## src/rtl/uc_pkg.sv

```systemverilog
// Shared opcode constants and sequencer state encoding for the control unit.
package uc_pkg;

    typedef enum logic [1:0] {
        ST_EXEC    = 2'd0,
        ST_SKIP    = 2'd1,
        ST_IO_WAIT = 2'd2
    } state_e;

    // Full-opcode encodings (top 6 bits)
    localparam logic [5:0] OP_J    = 6'b110000;
    localparam logic [5:0] OP_JZ   = 6'b110001;
    localparam logic [5:0] OP_JNZ  = 6'b110010;
    localparam logic [5:0] OP_CALL = 6'b110100;
    localparam logic [5:0] OP_RET  = 6'b110101;

    // Four-bit prefixes; the low two bits are operands or don't-care
    localparam logic [3:0] OP_LOADI = 4'b1000;
    localparam logic [3:0] OP_IN    = 4'b1001;
    localparam logic [3:0] OP_OUT   = 4'b1010;
    localparam logic [3:0] OP_SKIP  = 4'b1110;

endpackage

```

## src/rtl/uc_stack_cnt.sv

```systemverilog
// Saturating return-stack depth tracker; reports full and empty to the sequencer.
module uc_stack_cnt #(
    parameter int unsigned STACK_DEPTH = 16
) (
    input  logic clk,
    input  logic reset,
    input  logic inc,
    input  logic dec,
    output logic full,
    output logic empty
);

    localparam int unsigned DW = $clog2(STACK_DEPTH + 1);

    logic [DW-1:0] depth_q;
    logic [DW-1:0] depth_d;

    assign full  = (depth_q == DW'(STACK_DEPTH));
    assign empty = (depth_q == '0);

    always_comb begin
        depth_d = depth_q;
        if (inc && !dec && !full) begin
            depth_d = depth_q + DW'(1);
        end else if (dec && !inc && !empty) begin
            depth_d = depth_q - DW'(1);
        end
    end

    always_ff @(posedge clk) begin
        if (reset) begin
            depth_q <= '0;
        end else begin
            depth_q <= depth_d;
        end
    end

endmodule

```

## src/rtl/uc_secuenciada.sv

```systemverilog
// Control unit: 0-cycle opcode decode plus a registered sequencer for skip,
// stalled I/O with timeout, and call/return depth checking.
module uc_secuenciada
    import uc_pkg::*;
#(
    parameter int unsigned OPW         = 6,
    parameter int unsigned ALU_OPW     = 3,
    parameter int unsigned SKIP_W      = 2,
    parameter int unsigned STACK_DEPTH = 16,
    parameter int unsigned IO_TIMEOUT  = 15
) (
    input  logic               clk,
    input  logic               reset,
    input  logic [OPW-1:0]     opcode,
    input  logic               s_z,
    input  logic               io_ready,
    output logic               s_inc,
    output logic               s_inm,
    output logic               s_in,
    output logic               we3,
    output logic               wez,
    output logic               wesp,
    output logic               push,
    output logic               pop,
    output logic [ALU_OPW-1:0] op_alu,
    output logic               pc_en,
    output logic               io_rd,
    output logic               io_wr,
    output logic               skipping,
    output logic               stack_err,
    output logic               io_err
);

    localparam int unsigned SCNT_W = SKIP_W + 1;
    localparam int unsigned WCNT_W = $clog2(IO_TIMEOUT + 1);

    state_e             state_q, state_d;
    logic [SCNT_W-1:0]  scnt_q, scnt_d;
    logic [WCNT_W-1:0]  wcnt_q, wcnt_d;
    logic               stack_err_q, stack_err_d;
    logic               io_err_q, io_err_d;

    logic [5:0]         top6;
    logic               stk_push, stk_pop;
    logic               stk_full, stk_empty;
    logic               wait_last;
    logic               io_is_in;

    assign top6      = opcode[OPW-1 -: 6];
    assign io_is_in  = (top6[5:2] == OP_IN);
    // The current wait cycle is the last one the device is allowed
    assign wait_last = (wcnt_q == WCNT_W'(IO_TIMEOUT - 1));

    // Sticky flags read as zero while reset is held
    assign stack_err = stack_err_q & ~reset;
    assign io_err    = io_err_q & ~reset;

    uc_stack_cnt #(
        .STACK_DEPTH(STACK_DEPTH)
    ) u_stack_cnt (
        .clk  (clk),
        .reset(reset),
        .inc  (stk_push),
        .dec  (stk_pop),
        .full (stk_full),
        .empty(stk_empty)
    );

    always_comb begin
        state_d     = state_q;
        scnt_d      = scnt_q;
        wcnt_d      = wcnt_q;
        stack_err_d = stack_err_q;
        io_err_d    = io_err_q;
        s_inc       = 1'b1;
        pc_en       = 1'b1;
        s_inm       = 1'b0;
        s_in        = 1'b0;
        we3         = 1'b0;
        wez         = 1'b0;
        wesp        = 1'b0;
        push        = 1'b0;
        pop         = 1'b0;
        io_rd       = 1'b0;
        io_wr       = 1'b0;
        skipping    = 1'b0;
        stk_push    = 1'b0;
        stk_pop     = 1'b0;
        op_alu      = ALU_OPW'(top6[4:2]);

        if (reset) begin
            pc_en = 1'b0;
        end else begin
            case (state_q)
                ST_EXEC: begin
                    if (!top6[5]) begin
                        we3 = 1'b1;
                        wez = 1'b1;
                    end else begin
                        case (top6[5:2])
                            OP_LOADI: begin
                                s_inm = 1'b1;
                                we3   = 1'b1;
                            end
                            OP_IN: begin
                                io_rd = 1'b1;
                                if (io_ready) begin
                                    s_in = 1'b1;
                                    we3  = 1'b1;
                                end else begin
                                    pc_en   = 1'b0;
                                    wcnt_d  = '0;
                                    state_d = ST_IO_WAIT;
                                end
                            end
                            OP_OUT: begin
                                io_wr = 1'b1;
                                if (!io_ready) begin
                                    pc_en   = 1'b0;
                                    wcnt_d  = '0;
                                    state_d = ST_IO_WAIT;
                                end
                            end
                            OP_SKIP: begin
                                scnt_d  = SCNT_W'(opcode[SKIP_W-1:0]) + SCNT_W'(1);
                                state_d = ST_SKIP;
                            end
                            default: begin
                                case (top6)
                                    OP_J:   s_inc = 1'b0;
                                    OP_JZ:  s_inc = ~s_z;
                                    OP_JNZ: s_inc = s_z;
                                    OP_CALL: begin
                                        if (stk_full) begin
                                            stack_err_d = 1'b1;
                                        end else begin
                                            wesp     = 1'b1;
                                            push     = 1'b1;
                                            s_inc    = 1'b0;
                                            stk_push = 1'b1;
                                        end
                                    end
                                    OP_RET: begin
                                        if (stk_empty) begin
                                            stack_err_d = 1'b1;
                                        end else begin
                                            wesp    = 1'b1;
                                            pop     = 1'b1;
                                            s_inc   = 1'b0;
                                            stk_pop = 1'b1;
                                        end
                                    end
                                    default: ;
                                endcase
                            end
                        endcase
                    end
                end
                ST_SKIP: begin
                    skipping = 1'b1;
                    scnt_d   = scnt_q - SCNT_W'(1);
                    if (scnt_q == SCNT_W'(1)) begin
                        state_d = ST_EXEC;
                    end
                end
                ST_IO_WAIT: begin
                    pc_en  = 1'b0;
                    io_rd  = io_is_in;
                    io_wr  = ~io_is_in;
                    wcnt_d = wcnt_q + WCNT_W'(1);
                    if (io_ready) begin
                        pc_en   = 1'b1;
                        s_in    = io_is_in;
                        we3     = io_is_in;
                        state_d = ST_EXEC;
                    end else if (wait_last) begin
                        io_err_d = 1'b1;
                        pc_en    = 1'b1;
                        state_d  = ST_EXEC;
                    end
                end
                default: state_d = ST_EXEC;
            endcase
        end
    end

    always_ff @(posedge clk) begin
        if (reset) begin
            state_q     <= ST_EXEC;
            scnt_q      <= '0;
            wcnt_q      <= '0;
            stack_err_q <= 1'b0;
            io_err_q    <= 1'b0;
        end else begin
            state_q     <= state_d;
            scnt_q      <= scnt_d;
            wcnt_q      <= wcnt_d;
            stack_err_q <= stack_err_d;
            io_err_q    <= io_err_d;
        end
    end

endmodule

```

## config.mk

```make
export PLATFORM = ihp-sg13g2
export DESIGN_NAME = uc_secuenciada
export DESIGN_NICKNAME = d
export VERILOG_FILES = /design/src/rtl/uc_pkg.sv /design/src/rtl/uc_stack_cnt.sv /design/src/rtl/uc_secuenciada.sv
export SDC_FILE = /design/constraint.sdc
export NUM_CORES = 1
export LEC_CHECK = 0
export ABC_CLOCK_PERIOD_IN_PS = 2650
export BUFFER_PORTS_ARGS = -buffer_cell sg13g2_buf_2
export CORE_UTILIZATION = 40
export CTS_BUF_LIST = sg13g2_buf_4 sg13g2_buf_8 sg13g2_buf_16
export DETAILED_ROUTE_END_ITERATION = 7
export PLACE_DENSITY_LB_ADDON = 0.2
export SLEW_MARGIN = 5
export SYNTH_ARGS = -nofsm -noshare
export SYNTH_HDL_FRONTEND = slang
export SYNTH_SLANG_ARGS = --single-unit
```

## constraint.sdc

```tcl
create_clock -name clk -period 2.65 [get_ports clk]
set_clock_uncertainty 0.1 [all_clocks]
set_input_delay 0.1325 -clock clk [delete_from_list [all_inputs] [get_ports clk]]
set_output_delay 0.1325 -clock clk [all_outputs]
set_load 0.01 [all_outputs]
```

==> summary.txt, run 1 <==
STA
  – Fmax: 657 MHz
  – Unrepaired setup endpoints after global routing: false
  – Slew HR: 81.5%
  – Min Clock Period, post-route: 1.52 ns
  – Post-route setup slack: 1.13 ns
  – Actual slew at the worst max-slew pin: 0.465 ns
  – Hold Vio Cnt, Final: 0
  – Pins over their fanout limit: 0
  – Max Slew Vio Count: 0
  – Setup Viol. Count Final: 0
  – Setup TNS: 0 ns
  – Period utilisation layout: 57.4%

Floorplan
  – Die width: 110 um
  – Die height: 110 um
  – DIE AREA: 0.0121 mm2
  – Tap cell count: 0
  – I/O pins: 27
  – Core Footprint: 0.00534 mm2
  – Initial core utilization: 42.0%
  – # rows: 19

Worst setup path
  – Critical path arrival: 1.29 ns
  – Critical-path top delay cell: nand4_1
  – Worst Setup Start Kind: flip-flop
  – Worst reg2reg path startpoint: state_q[1]$_SDFFE_PP0P_
  – Crit path kind: reg -> out
  – Critical Path Max Stage Delay: 0.43 ns
  – CP Capture Type: output port
  – Worst path required time: 2.42 ns
  – CP cell instances: nor3_2 > nand4_1 > nor3_1 > buf_2
  – Critical Path Start: state_q[1]$_SDFFE_PP0P_
  – CP Buf/Inv Count: 1
  – Critical path fanouts, max: 8
  – CP delay by family, top: simple AND/OR/NAND/NOR gates

Synth
  – Synth area leader: dfrbpq_1
  – Yosys top cell area share: 34.9%
  – Post-Syn Area: 0.00224 mm2
  – Cells after Synth: 166
  – Most frequent cells after synthesis: nor2_1 (17), dfrbpq_1 (16), nand3_1 (13), inv_1 (12)
  – Top-count cell post-synth: nor2_1
  – Mapped Avg Cell Area: 13.5 um2
  – Distinct cells, synth: 33
  – Post-synth top flop: dfrbpq_1
  – Synth Register Bits: 16
  – Main area contributors after synthesis: dfrbpq_1 (35%), nor2_1 (5.5%), nand3_1 (5.3%), a21oi_1 (4.0%), mux2_1 (4.0%)
  – Synth warn: 1
  – Post-synthesis sequential area ratio: 34.9%

Hold path
  – HP Class: in -> reg
  – Hold path startpoint: io_ready

Placement
  – IO buf count: 26
  – DP Worst Slack: 1.29 ns
  – RD Place Congestion: 0.539
  – DP Cell Count: 207
  – Post-DP HPWL: 3.60 mm

Clock tree
  – CTS buffer count: 5
  – Number of hold buffers added after CTS: 0
  – Clock-pin transition on the worst setup and hold timing paths: 0.03 ns
  – Clock Sinks: 16
  – Clock tree from TritonCTS: done
  – Skew-Pair Late Insertion Delay: 0.19 ns
  – Clk root buf: buf_4
  – Post-CTS Resized: 0
  – CTS Buffer Depth: 2
  – CTS H-tree depth: 2
  – Post-CTS Setup Bufs: 0

Detailed routing
  – Drc violations: 0
  – Via Count: 1,242
  – Routed wire per std cell: 21.1 um
  – Total Wirelength: 4.47 mm
  – DRT iter0 DRCs: 67
  – Vias per std cell: 5.86
  – Post-route ant nets: 0
  – Detailed Routing Iterations Pass 1: 4

Final layout
  – Area Growth Syn to Fin: 17.9%
  – ANT cells: 0
  – Fraction of layout cells with a size suffix above 1: 18.4%
  – Final Non-Filler Cells: 212
  – Layout net count: 224

Power and ir drop
  – VDD IR max: 881 uV
  – Leak: 0.177 uW
  – P per Cell Area: 196 mW/mm2

Job
  – Max-Cap Viols: 0

Global route
  – Remaining Overflow, GRT: 0
  – Antenna violations before repair: 0
  – Pin count of the biggest net entering global routing: 9
  – GRT Total Usage: 5.45%
  – First-pass GRT wire length: 7.42 mm
  – Vias in the first global route: 1,259

Status
  – Outcome: complete, no violations
[power by group]
part	total [uW]	internal, uW	switching, uW
sequential	334	332	2.21
combinational	57.8	23.8	34.0
clock	128	69.1	58.4
[registers in the layout, indices dropped and copies added (netlist names)]
name and cells:
state_q 2, u_stack_cnt.depth_q 5, io_err_q 1, scnt_q 3, stack_err_q 1, wcnt_q 4
[layout make-up]
| class | instances | area (um2) |
|---|---|---|
| sequential | 16 | 784 |
| inverter | 12 | 65.3 |
| multi-input combinational | 128 | 1310 |
| tie | 16 | 116 |
| fill | 325 | 2700 |
| clock buffer | 5 | 72.6 |
| timing repair buffer | 35 | 301 |
[placed cells by master, fill, tap and decap left out, drive strengths merged, types with 4 or more instances in the layout]
cell	count
nor4	4
nand2b	4
dfrbpq	16
inv	12
and2	7
a21oi	12
buf	40
mux2	5
nor3	6
nor2b	11
nand4	6
tiehi	16
nand3	13
nor2	17
or2	6
o21ai	10
nand2	8
[metal layers]
layer / vias to the layer above / share of wire, % / wire (um) / track usage (%)
Metal2: 564 / 50 / 2230 / 13.2
Metal5: - / 0 / 0 / 0
Metal4: 0 / 1.5 / 68 / 0.0400
Metal3: 14 / 49 / 2170 / 9.05
Metal1: 664 / - / - / -
[logic make-up after synthesis]
group,after synthesis,synth area share (%)
multiplexers,5,4.04
AND/OR/NAND/NOR,91,38.8
flip-flops,16,34.9
other,1,0.323
buffers and inverters,21,6.47
XOR/XNOR,3,1.94
AO/OA/AOI/OAI,29,13.5
[worst register-to-register path, stage delays in order, from the launching register on]
cell and delay, ns:
dfrbpq_1 0.24, buf_1 0.14, buf_1 0.15, nor2b_1 0.21, nand4_1 0.19, or2_1 0.14, a21oi_1 0.08
[per-stage QoR]
step	hold slack [ns]	power (uW)	util [%]	cell area (um2)
floorplan	0.174	374	-	2350
global placement	0.188	394	48.2	2570
detailed placement	0.197	395	48.2	2570
CTS	0.109	524	49.5	2650
global route	0.123	544	49.5	2650
finish	0.114	520	49.5	2650
[worst paths after layout]
| path | depth (start not counted) | end | slack, ns |
|---|---|---|---|
| max | 4 | push | 1.13 |
| min | 3 | wcnt_q[0]$_SDFFE_PP0P_ | 0.11 |
| max reg2reg | 6 | wcnt_q[3]$_SDFFE_PP0P_ | 1.27 |
| min reg2reg | 2 | io_err_q$_SDFFE_PP0P_ | 0.20 |
Power figures use the tool's default switching activity.
==> inputs of run 2 (changes only) <==
Settings changed: ABC_CLOCK_PERIOD_IN_PS 2650 to 1600.
Clock period 2.65 ns to 1.6 ns, I/O delays scaled along.
==> run 2 against run 1 <==
  * Worst hold slack lost 0.036 ns
  * Total power rose by 65%
  * Non-clock buffer count is 1 lower
  * Wire length shrank 0.65%
  * Register-to-register slack got worse by 0.94 ns
  * Core utilization fell by 0.14 points
  * Cell count decreased by 0.47%
  * Critical path depth rose by 2
==> summary.txt, run 2 (synthesized netlist as in run 1, its figures left out) <==
Status
  – Outcome: complete, no violations (unchanged)

STA
  – Hold Vio Cnt, Final: 0 (unchanged)
  – Max Slew Vio Count: 0 (unchanged)
  – Setup Viol. Count Final: 0 (unchanged)
  – Min Clock Period, post-route: 1.33 ns
  – Period utilisation layout: 83.2%
  – Worst hold margin: 0.0784 ns (was 0.114 ns)
  – Setup TNS: 0 ns (unchanged)
  – Actual slew at the worst max-slew pin: 0.193 ns (was 0.465 ns)
  – Pins over their fanout limit: 0 (unchanged)
  – Slew HR: 92.3% (was 81.5%)
  – Unrepaired setup endpoints after global routing: false (unchanged)
  – Fmax: 752 MHz

Clock tree
  – CTS H-tree depth: 2 (unchanged)
  – CTS Buffer Depth: 2 (unchanged)
  – Clock-pin transition on the worst setup and hold timing paths: 0.04 ns (was 0.03 ns)
  – Skew-Pair Late Insertion Delay: 0.18 ns (was 0.19 ns)
  – Post-CTS Resized: 0 (unchanged)
  – Clock tree from TritonCTS: done (unchanged)
  – CTS buffer count: 5 (unchanged)
  – Clock Sinks: 16 (unchanged)
  – Clk root buf: buf_4 (unchanged)
  – Post-CTS Setup Bufs: 0 (unchanged)
  – Number of hold buffers added after CTS: 0 (unchanged)

Worst setup path
  – Worst path required time: 1.42 ns (was 2.42 ns)
  – Critical path arrival: 1.15 ns (was 1.29 ns)
  – CP Capture Type: output port (unchanged)
  – Worst reg2reg path startpoint: state_q[1]$_SDFFE_PP0P_ (unchanged)
  – Worst Setup Start Kind: flip-flop (unchanged)
  – Critical Path Start: state_q[0]$_SDFFE_PP0P_ (was state_q[1]$_SDFFE_PP0P_)
  – Critical path fanouts, max: 8 (unchanged)
  – Crit path kind: reg -> out (unchanged)

Power and ir drop
  – P per Cell Area: 325 mW/mm2 (was 196 mW/mm2)
  – Total Power: 857 uW (was 520 uW)
  – Leak: 0.175 uW (was 0.177 uW)
  – VDD IR max: 1800 uV (was 881 uV)

Detailed routing
  – Drc violations: 0 (unchanged)
  – Vias per std cell: 5.98 (was 5.86)
  – Total Wirelength: 4.44 mm (was 4.47 mm)
  – DRT iter0 DRCs: 72 (was 67)
  – Routed wire per std cell: 21.0 um (was 21.1 um)
  – Post-route ant nets: 0 (unchanged)
  – Detailed Routing Iterations Pass 1: 4 (unchanged)
  – Via Count: 1,261 (was 1,242)

Global route
  – Antenna violations before repair: 0 (unchanged)
  – Metal4 Use GR: 0% (was 0.0400%)
  – Remaining Overflow, GRT: 0 (unchanged)
  – Global routing's busiest layer: Metal2 (unchanged)
  – First-pass GRT wire length: 7.02 mm (was 7.42 mm)
  – Global-route track usage on Metal2: 13.3% (was 13.2%)
  – Pin count of the biggest net entering global routing: 9 (unchanged)
  – GRT Total Usage: 5.21% (was 5.45%)
  – Vias in the first global route: 1,223 (was 1,259)
  – GR Layer Usage Metal3: 8.22% (was 9.05%)

Floorplan
  – Die width: 110 um (unchanged)
  – DIE AREA: 0.0121 mm2 (unchanged)
  – Die height: 110 um (unchanged)
  – Core Footprint: 0.00534 mm2 (unchanged)
  – # rows: 19 (unchanged)
  – I/O pins: 27 (unchanged)
  – Tap cell count: 0 (unchanged)
  – Initial core utilization: 42.0% (unchanged)

Placement
  – RD Place Congestion: 0.526 (was 0.539)
  – Post-DP HPWL: 3.54 mm (was 3.60 mm)
  – IO buf count: 26 (unchanged)

Final layout
  – Commonest non-fill, non-tap cells in the layout: buf_2 (26), nor2_1 (17), dfrbpq_1 (16), tiehi (16), nand3_1 (13) (unchanged)
  – Regs by FF count: u_stack_cnt.depth_q x5, wcnt_q x4, scnt_q x3 (unchanged)
  – Layout net count: 223 (was 224)
  – # fillers: 340 (was 325)
  – Multi-input combinational cell area: 0.00131 mm2 (unchanged)
  – Area Growth Syn to Fin: 17.6% (was 17.9%)
  – Reg area: 784 um2 (unchanged)
  – Largest Register: u_stack_cnt.depth_q (unchanged)
  – Fraction of layout cells with a size suffix above 1: 18.5% (was 18.4%)
  – Commonest non-fill, non-tap cell in the layout: buf_2 (unchanged)
  – Max FFs per register: 5 (unchanged)
  – ANT cells: 0 (unchanged)

Hold path
  – HP Class: in -> reg (unchanged)
  – Hold path startpoint: io_ready (unchanged)

Job
  – Max-Cap Viols: 0 (unchanged)
## run 2: per-layer routing
| metal | wire [um] | up-vias |
|---|---|---|
| Metal3 | 2100 | 16 |
| Metal2 | 2260 | 580 |
| Metal4 | 71 | 0 |
| Metal1 | - | 665 |
| Metal5 | 0 | - |
## run 2: area by class of cell
| cell class | instances | share of cell area (%) |
|---|---|---|
| repair buffers | 34 | 11.1 |
| tie cells | 16 | 4.40 |
| multi-input cells | 128 | 49.6 |
| clock buffers | 5 | 2.75 |
| inverters | 12 | 2.47 |
| flip-flops and latches | 16 | 29.7 |
## run 2: path summary, 6_finish.rpt
check	end	slack (ns)	cells after the start
setup / recovery	we3	0.27	6
hold reg to reg	io_err_q$_SDFFE_PP0P_	0.20	2
setup reg to reg	wcnt_q[3]$_SDFFE_PP0P_	0.33	5
hold / removal	state_q[1]$_SDFFE_PP0P_	0.08	3
## run 2: report_power, final
part / switching [uW] / internal (uW)
clock network: 93.7 / 114
registers: 4.65 / 550
logic: 55.2 / 39.1
total: 154 / 704
## run 2: per-stage QoR
step	cells	utilization (%)	setup WS, ns	cell area (um2)
2_1_floorplan	181	-	0.615	2350
5_1_grt	211	49.4	0.199	2640
3_3_place_gp	206	48.0	0.413	2570
6_report	211	49.4	0.270	2640
4_1_cts	211	49.4	0.274	2640
3_5_place_dp	206	48.0	0.374	2570
## run 2: worst max-delay path, stage by stage (launching register included)
cell and delay [ns]:
dfrbpq_1 0.25, buf_1 0.17, nor3_1 0.13, and3_1 0.16
and2_1 0.10, or3_1 0.08, buf_2 0.08
==> inputs of run 3 (changes only) <==
Settings changed: ABC_CLOCK_PERIOD_IN_PS 1600 to 1200.
Clock period 1.6 ns to 1.2 ns, I/O delays scaled along.
==> run 3 against run 2 <==
  * Wire length grew 7.2%
  * Design area is 6.9% higher
  * Cell count increased by 9.5%
  * Combinational power increased by 41%
  * Sequential power up 33%
  * Global-route usage increased by 0.19 points
  * Total power rose by 35%
==> summary.txt, run 3 (synthesized netlist as in run 1, its figures left out) <==
Final layout
  – Max FFs per register: 5 (unchanged)
  – Regs by FF count: u_stack_cnt.depth_q x5, wcnt_q x4, scnt_q x3 (unchanged)
  – Largest Register: u_stack_cnt.depth_q (unchanged)
  – Fraction of layout cells with a size suffix above 1: 22.1% (was 18.5%)
  – Area Growth Syn to Fin: 25.7% (was 17.6%)
  – Commonest non-fill, non-tap cell in the layout: buf_2 (unchanged)
  – ANT cells: 0 (unchanged)
  – # fillers: 320 (was 340)
  – Final Non-Filler Cells: 231 (was 211)
  – Commonest non-fill, non-tap cells in the layout: buf_2 (29), buf_1 (24), tiehi (16) (was buf_2 (26), nor2_1 (17), dfrbpq_1 (16), tiehi (16), nand3_1 (13))
  – Layout net count: 243 (was 223)

Worst setup path
  – Critical Path Max Stage Delay: 0.21 ns (was 0.25 ns)
  – Critical path fanouts, max: 4 (was 8)
  – Worst path required time: 1.04 ns (was 1.42 ns)
  – CP Capture Type: output port (unchanged)
  – CP Buf/Inv Count: 1 (was 2)
  – Crit path kind: reg -> out (unchanged)
  – CP delay by family, top: simple AND/OR/NAND/NOR gates (unchanged)
  – CP cell instances: or4_1 > nand2b_2 > o21ai_1 > a21o_1 > buf_2 (was buf_1 > nor3_1 > and3_1 > and2_1 > or3_1 > buf_2)
  – Reg-to-reg slack, setup: 0.06 ns (was 0.33 ns)
  – Critical path arrival: 1.03 ns (was 1.15 ns)
  – Worst Setup Start Kind: flip-flop (unchanged)
  – Critical-path top delay cell: or4_1 (was dfrbpq_1)

STA
  – Pins over their fanout limit: 0 (unchanged)
  – Fmax: 841 MHz
  – Worst hold margin: 0.0298 ns (was 0.0784 ns)
  – Actual slew at the worst max-slew pin: 0.171 ns (was 0.193 ns)
  – Min Clock Period, post-route: 1.19 ns
  – Unrepaired setup endpoints after global routing: true (was false)
  – Setup Viol. Count Final: 0 (unchanged)
  – Hold Vio Cnt, Final: 0 (unchanged)
  – Slew HR: 93.2% (was 92.3%)
  – Period utilisation layout: 99.0%
  – Max Slew Vio Count: 0 (unchanged)

Clock tree
  – Clock Sinks: 16 (unchanged)
  – CTS buffer count: 5 (unchanged)
  – Clk root buf: buf_4 (unchanged)
  – CTS Buffer Depth: 2 (unchanged)
  – CTS H-tree depth: 2 (unchanged)
  – Skew-Pair Late Insertion Delay: 0.19 ns (was 0.18 ns)
  – Clock tree from TritonCTS: done (unchanged)
  – Clock-pin transition on the worst setup and hold timing paths: 0.04 ns (about the same)

Placement
  – RD Place Congestion: 0.530 (was 0.526)
  – DP Cell Count: 209 (was 206)
  – IO buf count: 26 (unchanged)
  – Post-DP HPWL: 3.65 mm (was 3.54 mm)

Detailed routing
  – Metal2 wire length: 2.42 mm (was 2.26 mm)
  – Detailed Routing Iterations Pass 1: 4 (unchanged)
  – WL Metal4: 114 um (was 71 um)
  – Post-route ant nets: 0 (unchanged)
  – Wire length on Metal3: 2.22 mm (was 2.10 mm)
  – DRT iter0 DRCs: 67 (was 72)
  – Total Wirelength: 4.76 mm (was 4.44 mm)
  – Via Count: 1,325 (was 1,261)
  – Drc violations: 0 (unchanged)
  – Vias per std cell: 5.74 (was 5.98)
  – Routed wire per std cell: 20.6 um (was 21.0 um)

Global route
  – Vias in the first global route: 1,259 (was 1,223)
  – Antenna violations before repair: 0 (unchanged)
  – GRT Total Usage: 5.40% (was 5.21%)
  – Pin count of the biggest net entering global routing: 9 (unchanged)
  – First-pass GRT wire length: 7.38 mm (was 7.02 mm)
  – Remaining Overflow, GRT: 0 (unchanged)

Floorplan
  – I/O pins: 27 (unchanged)
  – Initial core utilization: 42.0% (unchanged)
  – # rows: 19 (unchanged)
  – Core Footprint: 0.00534 mm2 (unchanged)
  – Tap cell count: 0 (unchanged)
  – DIE AREA: 0.0121 mm2 (unchanged)
  – Die width: 110 um (unchanged)
  – Die height: 110 um (unchanged)

Power and ir drop
  – Internal Dissipation: 943 uW (was 704 uW)
  – Switching Fraction: 18.5% (was 17.9%)
  – P_sw: 214 uW (was 154 uW)
  – P per Cell Area: 410 mW/mm2 (was 325 mW/mm2)
  – Logic gate share of total power: 11.5% (was 11.0%)
  – Sequential share of power: 63.9% (was 64.7%)
  – Total Power: 1160 uW (was 857 uW)
  – Clock power frac: 24.6% (was 24.3%)
  – Leak: 0.169 uW (was 0.175 uW)
  – VDD IR max: 2330 uV (was 1800 uV)

Hold path
  – HP Class: in -> reg (unchanged)

Status
  – Outcome: complete, no violations (unchanged)

Job
  – Max-Cap Viols: 0 (unchanged)
==> run 3: cell count changes in the layout (fill, tap and decap cells not counted) <==
cell	previous run	this run
nor2b_1	8	7
buf_4	5	6
nand2b_1	3	2
dfrbpq_1	16	12
dfrbpq_2	0	4
nor2b_2	3	4
nand2b_2	1	2
nor2_2	0	2
buf_1	8	24
buf_2	26	29
nor2_1	17	15
==> run 3: what timing repair did <==
item                                   CTS  global route
setup endpoints to repair                3             7
setup buffers                            2            15
pin swaps                                1             6
hold buffers                             0             0
endpoints found under the hold margin    0             0
gates resized for setup                  4             7
==> run 3: stage by stage <==
stage | setup slack, ns | instance area, um2 | TNS (ns) | utilization, %
6_report | 0.0115 | 2820 | 0 | 52.8
5_1_grt | -0.0636 | 2820 | -0.0822 | 52.8
4_1_cts | 0.00346 | 2690 | 0 | 50.4
3_5_place_dp | 0.110 | 2590 | 0 | 48.5
3_3_place_gp | 0.126 | 2590 | 0 | 48.5
2_1_floorplan | 0.215 | 2350 | 0 | -
==> run 3: metal layers <==
metal	global-route usage (%)	up-vias	part of all wire, %
Metal5	0	-	0
Metal1	-	705	-
Metal2	13.5	588	51
Metal3	8.73	32	47
Metal4	0	0	2.4
==> run 3: final cells by class <==
class                   instances  area, um2  share of cell area [%]
multi-input cells             128       1320                    46.9
flip-flops and latches         16        791                    28.0
repair buffers                 54        452                    16.0
clock buffers                   5       72.6                    2.57
tie cells                      16        116                    4.12
inverters                      12       65.3                    2.32
==> run 3: power groups by stage <==
stage | sequential, uW | combinational, uW | clock (uW)
CTS | 740 | 128 | 290
floorplan | 745 | 79.8 | 0
global placement | 747 | 125 | 0
finish | 740 | 133 | 285
global route | 740 | 146 | 311
detailed placement | 748 | 126 | 0
==> run 3: path summary, 6_finish.rpt <==
path                                                          start                                   to  depth (start not counted)
worst max-delay path            u_stack_cnt.depth_q[0]$_SDFFE_PP0P_                                s_inc                          5
worst min-delay path                                       io_ready              state_q[1]$_SDFFE_PP0P_                          3
worst max register to register  u_stack_cnt.depth_q[1]$_SDFFE_PP0P_  u_stack_cnt.depth_q[1]$_SDFFE_PP0P_                         10
worst min register to register                io_err_q$_SDFFE_PP0P_                io_err_q$_SDFFE_PP0P_                          2
==> run 3: worst reg2reg max path: cells and delay by family (launching register included) <==
kind | cells | stage delay [ns]
buf+inv | 7 | 0.44
simple gates | 1 | 0.10
compound gates | 2 | 0.18
flops | 1 | 0.20
